===== config.mk =====
export PLATFORM = asap7
export DESIGN_NAME = bpu_sram_port_ctrl
export DESIGN_NICKNAME = d
export VERILOG_FILES = /design/src/rtl/bpu_sram_pkg.sv /design/src/rtl/bpu_sram_port_ctrl.sv
export SDC_FILE = /design/constraint.sdc
export NUM_CORES = 1
export LEC_CHECK = 0
export BUFFER_PORTS_ARGS = -buffer_cell BUFx2_ASAP7_75t_R
export CORE_ASPECT_RATIO = 0.5
export CORE_MARGIN = 1
export CORE_UTILIZATION = 31
export CORNER = TC
export DETAILED_ROUTE_END_ITERATION = 8
export SKIP_LAST_GASP = 1
export SYNTH_ARGS = -nofsm -noshare
export SYNTH_HDL_FRONTEND = slang
export SYNTH_SLANG_ARGS = --single-unit
export TNS_END_PERCENT = 30

===== constraint.sdc =====
# times in ps, capacitances in fF
create_clock -name clock -period 517 [get_ports clock]
set_input_delay 25.85 -clock clock [delete_from_list [all_inputs] [get_ports clock]]
set_output_delay 25.85 -clock clock [all_outputs]
set_load 0.5 [all_outputs]

===== src/rtl/bpu_sram_pkg.sv =====
// rtl/bpu_sram_pkg.sv - shared state type and default geometry for the BPU table SRAM port
package bpu_sram_pkg;

    localparam int BPU_SRAM_DEPTH        = 128;
    localparam int BPU_SRAM_ADDR_W       = 7;
    localparam int BPU_SRAM_DATA_W       = 53;
    localparam int BPU_SRAM_STARVE_LIMIT = 4;

    typedef enum logic {
        ST_CLEAR = 1'b0,
        ST_IDLE  = 1'b1
    } port_state_t;

endpackage


===== src/rtl/bpu_sram_port_ctrl.sv =====
// rtl/bpu_sram_port_ctrl.sv - zero-fill, write-priority arbitration and read return for one single-port BPU SRAM
module bpu_sram_port_ctrl
    import bpu_sram_pkg::*;
#(
    parameter int DEPTH        = BPU_SRAM_DEPTH,
    parameter int ADDR_W       = BPU_SRAM_ADDR_W,
    parameter int DATA_W       = BPU_SRAM_DATA_W,
    parameter int STARVE_LIMIT = BPU_SRAM_STARVE_LIMIT
) (
    input  logic              clock,
    input  logic              reset,
    input  logic              r_req_valid,
    output logic              r_req_ready,
    input  logic [ADDR_W-1:0] r_req_addr,
    output logic              r_resp_valid,
    output logic [DATA_W-1:0] r_resp_data,
    input  logic              w_req_valid,
    output logic              w_req_ready,
    input  logic [ADDR_W-1:0] w_req_addr,
    input  logic [DATA_W-1:0] w_req_data,
    output logic              init_done,
    output logic              RW0_clk,
    output logic [ADDR_W-1:0] RW0_addr,
    output logic              RW0_en,
    output logic              RW0_wmode,
    output logic [DATA_W-1:0] RW0_wdata,
    input  logic [DATA_W-1:0] RW0_rdata
);

    localparam int CLR_W    = ADDR_W + 1;
    localparam int STARVE_W = $clog2(STARVE_LIMIT + 1);

    port_state_t         state_q, state_d;
    logic [CLR_W-1:0]    clr_cnt_q, clr_cnt_d;
    logic [STARVE_W-1:0] starve_cnt_q, starve_cnt_d;
    logic                init_done_q;
    logic                rd_pend_q;
    logic [DATA_W-1:0]   hold_q;
    logic [ADDR_W-1:0]   addr_q;
    logic [DATA_W-1:0]   wdata_q;
    logic                forced;
    logic                r_grant;
    logic                w_grant;

    assign RW0_clk      = clock;
    assign init_done    = init_done_q;
    assign r_resp_valid = rd_pend_q;
    // The macro output is only meaningful the cycle after a read; otherwise show the last captured word.
    assign r_resp_data  = rd_pend_q ? RW0_rdata : hold_q;

    // Next-state, arbitration and macro drive; address/data idle at their last values to avoid toggling.
    always_comb begin
        state_d      = state_q;
        clr_cnt_d    = clr_cnt_q;
        starve_cnt_d = starve_cnt_q;
        r_req_ready  = 1'b0;
        w_req_ready  = 1'b0;
        r_grant      = 1'b0;
        w_grant      = 1'b0;
        forced       = 1'b0;
        RW0_en       = 1'b0;
        RW0_wmode    = 1'b0;
        RW0_addr     = addr_q;
        RW0_wdata    = wdata_q;
        case (state_q)
            ST_CLEAR: begin
                RW0_en    = 1'b1;
                RW0_wmode = 1'b1;
                RW0_addr  = clr_cnt_q[ADDR_W-1:0];
                RW0_wdata = '0;
                clr_cnt_d = clr_cnt_q + CLR_W'(1);
                if (clr_cnt_q == CLR_W'(DEPTH - 1)) begin
                    state_d = ST_IDLE;
                end
            end
            ST_IDLE: begin
                forced = (starve_cnt_q == STARVE_W'(STARVE_LIMIT));
                if (forced) begin
                    r_req_ready = 1'b1;
                    w_req_ready = 1'b0;
                end else begin
                    w_req_ready = 1'b1;
                    r_req_ready = !w_req_valid;
                end
                r_grant = r_req_valid && r_req_ready;
                w_grant = w_req_valid && w_req_ready;
                if (w_grant) begin
                    RW0_en    = 1'b1;
                    RW0_wmode = 1'b1;
                    RW0_addr  = w_req_addr;
                    RW0_wdata = w_req_data;
                end else if (r_grant) begin
                    RW0_en    = 1'b1;
                    RW0_wmode = 1'b0;
                    RW0_addr  = r_req_addr;
                end
                if (!r_req_valid || r_grant) begin
                    starve_cnt_d = '0;
                end else if (w_req_valid && (starve_cnt_q != STARVE_W'(STARVE_LIMIT))) begin
                    starve_cnt_d = starve_cnt_q + STARVE_W'(1);
                end
            end
            default: begin
                state_d = ST_CLEAR;
            end
        endcase
    end

    // State, counters, in-flight read flag, held response and last macro address/data.
    always_ff @(posedge clock) begin
        if (reset) begin
            state_q      <= ST_CLEAR;
            clr_cnt_q    <= '0;
            starve_cnt_q <= '0;
            init_done_q  <= 1'b0;
            rd_pend_q    <= 1'b0;
            hold_q       <= '0;
            addr_q       <= '0;
            wdata_q      <= '0;
        end else begin
            state_q      <= state_d;
            clr_cnt_q    <= clr_cnt_d;
            starve_cnt_q <= starve_cnt_d;
            init_done_q  <= (state_d == ST_IDLE);
            rd_pend_q    <= r_grant;
            if (rd_pend_q) begin
                hold_q <= RW0_rdata;
            end
            if (RW0_en) begin
                addr_q  <= RW0_addr;
                wdata_q <= RW0_wdata;
            end
        end
    end

endmodule

===== asap7_excerpts/config.mk =====
# Some lines of asap7/config.mk
# A value set with ?= is a default, which the design's own settings replace.
export DONT_USE_CELLS          = *x1p*_ASAP7* *xp*_ASAP7*
export DONT_USE_CELLS          += SDF* ICG*
export IO_PLACER_H             ?= M4
export IO_PLACER_V             ?= M5
export MIN_ROUTING_LAYER       ?= M2
export MIN_CLK_ROUTING_LAYER   ?= M4
export MAX_ROUTING_LAYER       ?= M7

===== asap7_excerpts/tech.lef =====
# Some lines of asap7/lef/asap7_tech_1x_201209.lef
LAYER M1
  TYPE ROUTING ;
  DIRECTION VERTICAL ;
  PITCH 0.036 ;
  WIDTH 0.018 ;
END M1
LAYER M2
  TYPE ROUTING ;
  DIRECTION HORIZONTAL ;
  WIDTH 0.018 ;
  PITCH 0.045 0.036 ;
END M2
LAYER M3
  TYPE ROUTING ;
  DIRECTION VERTICAL ;
  PITCH 0.036 ;
  WIDTH 0.018 ;
END M3
LAYER M4
  TYPE ROUTING ;
  DIRECTION HORIZONTAL ;
  PITCH 0.048 ;
  WIDTH 0.024 ;
END M4
LAYER M5
  TYPE ROUTING ;
  DIRECTION VERTICAL ;
  PITCH 0.048 ;
  WIDTH 0.024 ;
END M5
LAYER M6
  TYPE ROUTING ;
  DIRECTION HORIZONTAL ;
  PITCH 0.064 ;
  WIDTH 0.032 ;
END M6
LAYER M7
  TYPE ROUTING ;
  DIRECTION VERTICAL ;
  PITCH 0.064 ;
  WIDTH 0.032 ;
  TYPE ROUTING ;
  DIRECTION VERTICAL ;
END M7
# Some lines of asap7/lef/asap7sc7p5t_28_R_1x_220121a.lef
SITE asap7sc7p5t
  CLASS CORE ;
  SIZE 0.054 BY 0.270 ;
END asap7sc7p5t

===== asap7_excerpts/setRC.tcl =====
# Some lines of asap7/setRC.tcl
# Resistance in kohm and capacitance in fF, per um of wire. Final timing uses extracted values instead.
set_layer_rc -layer M2 -resistance 4.62311E-02 -capacitance 1.84542E-01
set_layer_rc -layer M3 -resistance 3.63251E-02 -capacitance 1.53955E-01
set_layer_rc -layer M4 -resistance 2.03083E-02 -capacitance 1.89434E-01
set_layer_rc -layer M5 -resistance 1.93005E-02 -capacitance 1.71593E-01
set_layer_rc -layer M6 -resistance 1.18619E-02 -capacitance 1.76146E-01
set_layer_rc -layer M7 -resistance 1.25311E-02 -capacitance 1.47030E-01
set_wire_rc -signal -resistance 3.23151E-02 -capacitance 1.73323E-01
set_wire_rc -clock -resistance 5.13971E-02 -capacitance 1.44549E-01

===== asap7_excerpts/cells.lib =====
/* Parts of the Liberty data used for synthesis and timing (excerpt, values as in the source).
   Cells: for some kinds of gate, the type with the most total area after synthesis of the first
   run. All files have the units and conditions of the first. Everything else is left out. */
/* asap7/lib/NLDM/asap7sc7p5t_INVBUF_RVT_TT_nldm_220122.lib.gz */
library (asap7sc7p5t_INVBUF_RVT_TT_nldm_211120) {
  delay_model : table_lookup;
  capacitive_load_unit (1,ff);
  leakage_power_unit : "1pW";
  time_unit : "1ps";
  voltage_unit : "1V";
  nom_temperature : 25;
  nom_voltage : 0.7;
  operating_conditions (PVT_0P7V_25C) {
    process : 1;
    temperature : 25;
    voltage : 0.7;
  }
  cell (BUFx2_ASAP7_75t_R) {
    area : 0.0729;
    leakage_power () {
      value : 136.426;
    }
    pin (Y) {
      direction : output;
      function : "A";
    }
    pin (A) {
      direction : input;
      capacitance : 0.534279;
      rise_capacitance : 0.534279;
      fall_capacitance : 0.53423;
    }
  }
}
/* asap7/lib/NLDM/asap7sc7p5t_OA_RVT_TT_nldm_211120.lib.gz */
library (asap7sc7p5t_OA_RVT_TT_nldm_211120) {
  cell (OA211x2_ASAP7_75t_R) {
    area : 0.11664;
    leakage_power () {
      value : 158.446;
    }
    pin (Y) {
      direction : output;
      function : "(A1 * B * C) + (A2 * B * C)";
    }
    pin (A1) {
      direction : input;
      capacitance : 0.488092;
      rise_capacitance : 0.483123;
      fall_capacitance : 0.488092;
    }
    pin (A2) {
      direction : input;
      capacitance : 0.516908;
      rise_capacitance : 0.516651;
      fall_capacitance : 0.516908;
    }
    pin (B) {
      direction : input;
      capacitance : 0.393812;
      rise_capacitance : 0.393812;
      fall_capacitance : 0.387549;
    }
    pin (C) {
      direction : input;
      capacitance : 0.404454;
      rise_capacitance : 0.404454;
      fall_capacitance : 0.395856;
    }
  }
}
/* asap7/lib/NLDM/asap7sc7p5t_SEQ_RVT_TT_nldm_220123.lib */
library (asap7sc7p5t_SEQ_RVT_TT_nldm_220123) {
  cell (DFFHQNx1_ASAP7_75t_R) {
    area : 0.2916;
    leakage_power () {
      value : 229.737;
    }
    pin (QN) {
      direction : output;
      function : "IQN";
    }
    pin (CLK) {
      direction : input;
      capacitance : 0.474736;
      rise_capacitance : 0.474467;
      fall_capacitance : 0.474736;
    }
    pin (D) {
      direction : input;
      capacitance : 0.558822;
      rise_capacitance : 0.558822;
      fall_capacitance : 0.555706;
    }
    ff (IQN,IQNN) {
      clocked_on : "CLK";
      next_state : "!D";
    }
  }
}
/* asap7/lib/NLDM/asap7sc7p5t_SIMPLE_RVT_TT_nldm_211120.lib.gz */
library (asap7sc7p5t_SIMPLE_RVT_TT_nldm_211120) {
  cell (AND2x2_ASAP7_75t_R) {
    area : 0.08748;
    leakage_power () {
      value : 149.786;
    }
    pin (Y) {
      direction : output;
      function : "(A * B)";
    }
    pin (A) {
      direction : input;
      capacitance : 0.483326;
      rise_capacitance : 0.483326;
      fall_capacitance : 0.470103;
    }
    pin (B) {
      direction : input;
      capacitance : 0.526322;
      rise_capacitance : 0.526025;
      fall_capacitance : 0.526322;
    }
  }
  cell (NAND2x1_ASAP7_75t_R) {
    area : 0.08748;
    leakage_power () {
      value : 91.2355;
    }
    pin (Y) {
      direction : output;
      function : "(!A) + (!B)";
    }
    pin (A) {
      direction : input;
      capacitance : 0.990183;
      rise_capacitance : 0.990183;
      fall_capacitance : 0.953971;
    }
    pin (B) {
      direction : input;
      capacitance : 0.990331;
      rise_capacitance : 0.988843;
      fall_capacitance : 0.990331;
    }
  }
}

# Word level (Yosys, flattened, before mapping)
# Cells that the tools add are included.
# classes
bitwise	1
n_eq_ne	3
muxes	21
n_div	0
mul	0
n_reduce_logical	9
n_shift	0
add_sub_neg	2
magnitude_cmp	0
# ops
cell	n
$mux W53	2
$pmux W53 S2	1
$mux W7	2
$pmux W7 S2	1
$mux W1	11
$add A8 B1 Y8 const B	1
$eq A8 B7 Y1 const B	1
$mux W3	2
$pmux W1 S2	2
$add A3 B1 Y3 const B	1
$eq A3 B3 Y1 const B	1
$logic_and A1 B1 Y1	3
$ne A3 B3 Y1 const B	1
$logic_not A1 Y1	2
$reduce_and A2 Y1	1
$reduce_bool A2 Y1	1
$reduce_or A2 Y1	1
$logic_or A1 B1 Y1	1
$not A1 Y1	1
# totals
wordCells	43
input_bits	124
mem_bits_rw	0
register_bits	126
memories	0
output_inout_bits	120
mem_bits_ro	0
latchBits	0

# Logic depth before layout (Yosys ltp)
# Gate-level depths: netlist of the first run.
# logic_depth
depth_word	7
mapped_depth	6
depth_no_buf	4

# The excerpt's cells in the synthesized netlist of the first run
# synth_cell_usage
cell_type	n	area_um2
DFFHQNx1	126	36.742
OA211x2	114	13.297
NAND2x1	116	10.148
AND2x2	62	5.424
BUFx2	44	3.208
other types (16)	141	14.813
all cells	603	83.631

==> reports/qor.yml, run 1 <==
timing:
  clock_skew_ps: 15.8
  hold_viol: 1
  worst_pin_slew_ps: 262
  finalCritPeriodShare_pct: 87.4
  slew_headroom_pct: 18.2
  hold_slack_ps: -0.687
  setup_tns_ps: 0
  clock.fmax_ghz: 2.21
  fin_ws_ps: 64.9
  setup_viol: 0
  rsz0062_at_grt: "no"
  slew_violations: 0
  period_needed_ps: 452
hold_path:
  hold_path.class: "in -> reg"
  min_to: "hold_q[39]$_SDFF_PP0_"
  min_from: "RW0_rdata[39]"
  hold_depth: 5
yosys:
  synth_top_area_share_pct: 43.9
  yosysWarnings: 1
  yosys-top-cells-area: "DFFHQNx1 (44%), OA211x2 (16%), NAND2x1 (12%)"
  synth_seq_cells: 126
  ys_seq_area_share_pct: 43.9
  avgSynthCellArea_sq_um: 0.139
  yosysTopAreaCell: "DFFHQNx1"
  synth_cells: 603
  syn_area_sq_um: 83.6
  syn_nets: 727
  synth_cell_types: 21
clock_network:
  cts_tree: "done"
  postCtsHoldBufs: 161
  clk_pin_slew_worst_paths_ps: 12
  cts_buffers: 17
  root_buffer: "BUFx8"
  clkLatencyLatePin_ps: 85
  h-tree-depth: 4
  cts_resized: 0
  cts_setup_buffers: 0
  cts_max_path_buffers: 2
finish:
  area_growth_pct: 46.2
  nets: 1148
  antenna_cells: 0
  drive_gt1_share_pct: 67.2
placement:
  dp_hpwl_mm: 1.37
  pre_cts_slack_ps: 201
  gp_congestion: 0.564
  port_buffers: 243
floorplan:
  core_sq_um: 263
  die_w_um: 25.2
  rows: 42
  start_util_pct: 31.8
  boundaryPins: 244
  die_h_um: 13.6
  dieArea_sq_um: 343
routing:
  wirelength_mm: 2.14
  dr.pass1.iters: 4
  drtIter0Drc: 132
  detail-route-antenna-nets: 0
  routedWlPerCell_um: 1.91
  via_per_inst: 6.50
  drc: 0
  vias: 7288
global_route:
  grt_pass1_wl_mm: 3.18
  grt_overflow: 0
  first_global_vias: 6908
  grt_max_degree: 152
  track_usage_pct: 7.34
critical_path:
  arrival_ps: 426
  cp-start-kind: "flip-flop"
  cpPeakStageDelay_ps: 69
  crit_type: "reg -> out"
  slowest_stage: "DFFHQNx1"
  crit_chain: "NAND2x2 > OAI21x1 > BUFx10 > NAND2x1 > OA211x2 > BUFx2"
  path_max_fanout: 151
  reg2regPathDepth: 5
  end_kind: "output port"
  startpoint: "starve_cnt_q[0]$_SDFFE_PP0P_"
  worstReg2RegStart: "starve_cnt_q[0]$_SDFFE_PP0P_"
  reg2reg_to: "wdata_q[20]$_SDFFE_PP0P_"
  required_ps: 491
  regToRegSetupSlack_ps: 172
status:
  violations: "hold timing"
  status: "complete, but fails checks"
power:
  pwr_density_cell_nw_per_um2: 6180
  leakage_nw: 128
  ir_drop_mv: 3.40
job:
  cap_viol_max_count: 0
[synthesized netlist by cell type]
master	count
XOR2x2	4
OA21x2	16
INVx1	15
OAI21x1	56
NAND2x1	116
BUFx3	7
BUFx4f	3
AND2x2	62
NOR2x1	6
NAND2x2	1
AOI211x1	7
AO21x1	1
AOI21x1	1
OR3x1	6
BUFx2	44
OR2x2	7
DFFHQNx1	126
OA211x2	114
OR4x1	3
AND3x1	6
XNOR2x2	2
[kinds of logic after synthesis]
logic type      Yosys count  synth area share, %
compound gates          195                 27.4
xor+xnor                  6                 1.15
flops                   126                 43.9
buf+inv                  69                 5.77
simple gates            207                 21.8
[placed cells by master, fill, tap and decap left out]
cell type  Yosys  routed
BUFx2         44     456
DFFHQNx1     126     126
NAND2x1      116     116
OA211x2      114     114
AND2x2        62      62
OAI21x1       56      56
OA21x2        16      16
BUFx16f        0      16
INVx1         15      12
AOI211x1       7       7
OR2x2          7       7
NOR2x1         6       6
OR3x1          6       6
AND3x1         6       6
XOR2x2         4       4
INVx3          0       4
BUFx3          7       4
OR4x1          3       3
BUFx4f         3       3
INVx2          0       2
XNOR2x2        2       2
BUFx8          0       2
BUFx10         0       2
NAND2x2        1       1
INVx4          0       1
AO21x1         1       1
AOI21x1        1       1
BUFx6f         0       1
[final cells by class]
cell class	count	area [sq um]
timing repair buffer	455	33.4
fill	1233	140
sequential	126	36.7
inverter	15	0.729
multi-input combinational	408	42.1
tap	84	2.45
clock inverter	4	0.292
clock buffer	29	6.55
[flip-flops by register name (all words and copies together) (netlist names)]
name	cells
clr_cnt_q	8
init_done	1
addr_q	7
wdata_q	53
starve_cnt_q	3
hold_q	53
r_resp_valid	1
[worst max-delay path: cells and delay by family (launching register included)]
family | cells | cell delay, ps
AO/OA/AOI/OAI | 2 | 55
flip-flops | 1 | 69
buffers and inverters | 2 | 59
AND/OR/NAND/NOR | 2 | 83
[layer usage]
layer	track usage (%)	part of all wire (%)	wire (um)	vias up
M7	0	0	0	-
M3	15.6	51	1080	381
M4	2.74	5.9	127	231
M5	4.27	9.5	203	0
M2	13.4	34	725	3749
M1	-	-	-	2927
M6	0	0	0	0
[how the worst max path moves through the flow]
stage	cells after the start	end
2_1_floorplan	1	RW0_clk
3_3_place_gp	6	RW0_wdata[17]
3_5_place_dp	6	RW0_wdata[33]
4_1_cts	6	RW0_wdata[16]
5_1_grt	6	RW0_wdata[16]
6_report	6	RW0_wdata[16]
[where the power goes]
part	switching [mW]	internal [mW]
sequential	0.000641	0.292
combinational	0.0287	0.0401
clock	0.134	0.259
total	0.164	0.591
[per-stage QoR]
step / util [%] / total power, mW / hold WS [ps] / instance area [sq um] / instances
after floorplan: - / 0.325 / 20.6 / 83.6 / 603
after global placement: 38.2 / 0.344 / 39.0 / 100 / 882
after detailed placement: 38.2 / 0.345 / 39.0 / 100 / 882
after CTS: 45.3 / 0.754 / 0.0774 / 119 / 1075
after global routing: 46.5 / 0.775 / 0.0287 / 122 / 1121
final: 46.5 / 0.755 / -0.687 / 122 / 1121
(Power assumes the default switching activity.)
==> run 2, diff against run 1 <==
PLACE_DENSITY_LB_ADDON = 0.08   (was not set)
==> reports/qor.yml, run 2 (synthesis results as in run 1) <==
status:
  status: "completed"
finish:
  top_regs: "hold_q x53, wdata_q x53, clr_cnt_q x8"
  final_cells: 1079  # -3.7%
  nets: 1107  # -3.6%
  mostFrequentLayoutCells: "BUFx2 (410), DFFHQNx1 (126), NAND2x1 (116)"
  area_growth_pct: 43.3
  stdcell_area_sq_um: 120  # -2.0%
  drive_gt1_share_pct: 65.8  # -1.4 points
  antenna_cells: 0  # unchanged
  fillCellCount: 1389  # +13%
  fin_util_pct: 45.6  # -0.93 points
  final_common_cell: "BUFx2"
clock_network:
  clk_pin_slew_worst_paths_ps: 12  # about the same
  cts_setup_buffers: 0  # unchanged
  cts_tree: "done"
  cts_max_path_buffers: 2  # unchanged
  h-tree-depth: 4  # unchanged
  cts_buffers: 17  # unchanged
  clkLatencyLatePin_ps: 77  # -8 ps
  root_buffer: "BUFx8"
placement:
  place_area_sq_um: 100  # about the same
  dp_cells: 883  # +0.11%
  gp_congestion: 0.546  # -3.1%
  dp_hpwl_mm: 1.35  # -2.0%
  port_buffers: 243  # unchanged
floorplan:
  core_sq_um: 263  # unchanged
  die_h_um: 13.6  # unchanged
  start_util_pct: 31.8  # unchanged
  boundaryPins: 244  # unchanged
  dieArea_sq_um: 343  # unchanged
  die_w_um: 25.2  # unchanged
  rows: 42  # unchanged
power:
  leakage_nw: 127  # -1.3%
  ir_drop_mv: 3.30  # -3.0%
  pwr_density_cell_nw_per_um2: 6490  # +5.1%
timing:
  clock.fmax_ghz: 2.45  # +11%
  clock_skew_ps: 5.81  # -9.98 ps
  setup_viol: 0  # unchanged
  rsz0062_at_grt: "no"
  slew_headroom_pct: 24.9  # +6.7 points
  hold_viol: 0  # -1
  finalCritPeriodShare_pct: 79.0  # -8.5 points
  hold_slack_ps: 3.36  # +4.05 ps
  worst_pin_slew_ps: 240  # -21.3 ps
  slew_violations: 0  # unchanged
  period_needed_ps: 408  # -43.7 ps
  setup_tns_ps: 0  # unchanged
critical_path:
  cp-start-kind: "flip-flop"
  crit_type: "reg -> out"
  end_kind: "output port"
  required_ps: 491  # about the same
  arrival_ps: 383  # -44 ps
  path_max_fanout: 92  # -39%
routing:
  wirelength_mm: 2.01  # -6.0%
  vias: 6931  # -4.9%
  routedWlPerCell_um: 1.86  # -2.3%
  detail-route-antenna-nets: 0  # unchanged
  wl_m4_um: 137  # +7.9%
  wl_m2_um: 763  # +5.2%
  via_per_inst: 6.42  # -1.2%
  dr.pass1.iters: 4  # unchanged
  drc: 0  # unchanged
  m3_length_um: 937  # -13%
  drtIter0Drc: 128  # -3.0%
job:
  cap_viol_max_count: 0  # unchanged
hold_path:
  hold_path.class: "in -> reg"
global_route:
  grt_max_degree: 93  # -39%
  grt_overflow: 0  # unchanged
  track_usage_pct: 7.22  # -0.13 points
  first_global_vias: 6909  # +0.014%
  grt_pass1_wl_mm: 3.16  # -0.69%
==> run 2: report_power, final <==
| part | internal, mW | total, mW | switching [mW] |
|---|---|---|---|
| clock | 0.287 | 0.422 | 0.135 |
| combinational | 0.0357 | 0.0626 | 0.0268 |
| sequential | 0.293 | 0.293 | 0.000639 |
==> run 2: layer usage <==
layer  global-route usage, %  share of wire (%)  vias to the layer above
M1                         -                  -                     2844
M2                      14.5                 38                     3576
M3                      14.1                 47                      319
M4                      2.99                6.8                      192
M5                      3.86                8.4                        0
M6                         0                  0                        0
M7                         0                  0                        -
==> run 2: repair_timing <==
item	in CTS	in global routing
resized for setup	0	0
hold buffers	164	1
endpoints found under the hold margin	108	1
==> run 2: final timing paths <==
check	slack [ps]	depth (start not counted)	from	endpoint
min reg2reg	66	2	hold_q[26]$_SDFF_PP0_	hold_q[26]$_SDFF_PP0_
max reg2reg	210	5	init_done$_SDFF_PP0_	clr_cnt_q[2]$_SDFFE_PP0N_
min	3	5	RW0_rdata[32]	hold_q[32]$_SDFF_PP0_
max	109	6	starve_cnt_q[0]$_SDFFE_PP0P_	RW0_wdata[28]
==> run 2: layout make-up <==
class	instances	area [sq um]	share of cell area, %
multi-input combinational	408	42.1	35.1
sequential	126	36.7	30.7
timing repair buffer	414	30.5	25.4
clock buffer	31	7.30	6.10
tap	84	2.45	2.04
inverter	15	0.729	0.608
clock inverter	1	0.0729	0.0608
==> run 2: stage by stage <==
step | setup WS [ps] | power, mW
global route | 95.2 | 0.799
detailed placement | 208 | 0.345
CTS | 124 | 0.785
finish | 109 | 0.778
global placement | 209 | 0.344
floorplan | 218 | 0.325
==> run 2: worst max-delay path: stages, from the launching register on <==
cell      delay [ps]
DFFHQNx1          68
NAND2x2           36
OAI21x1           21
BUFx6f            40
NAND2x1           39
OA211x2           33
BUFx2             19
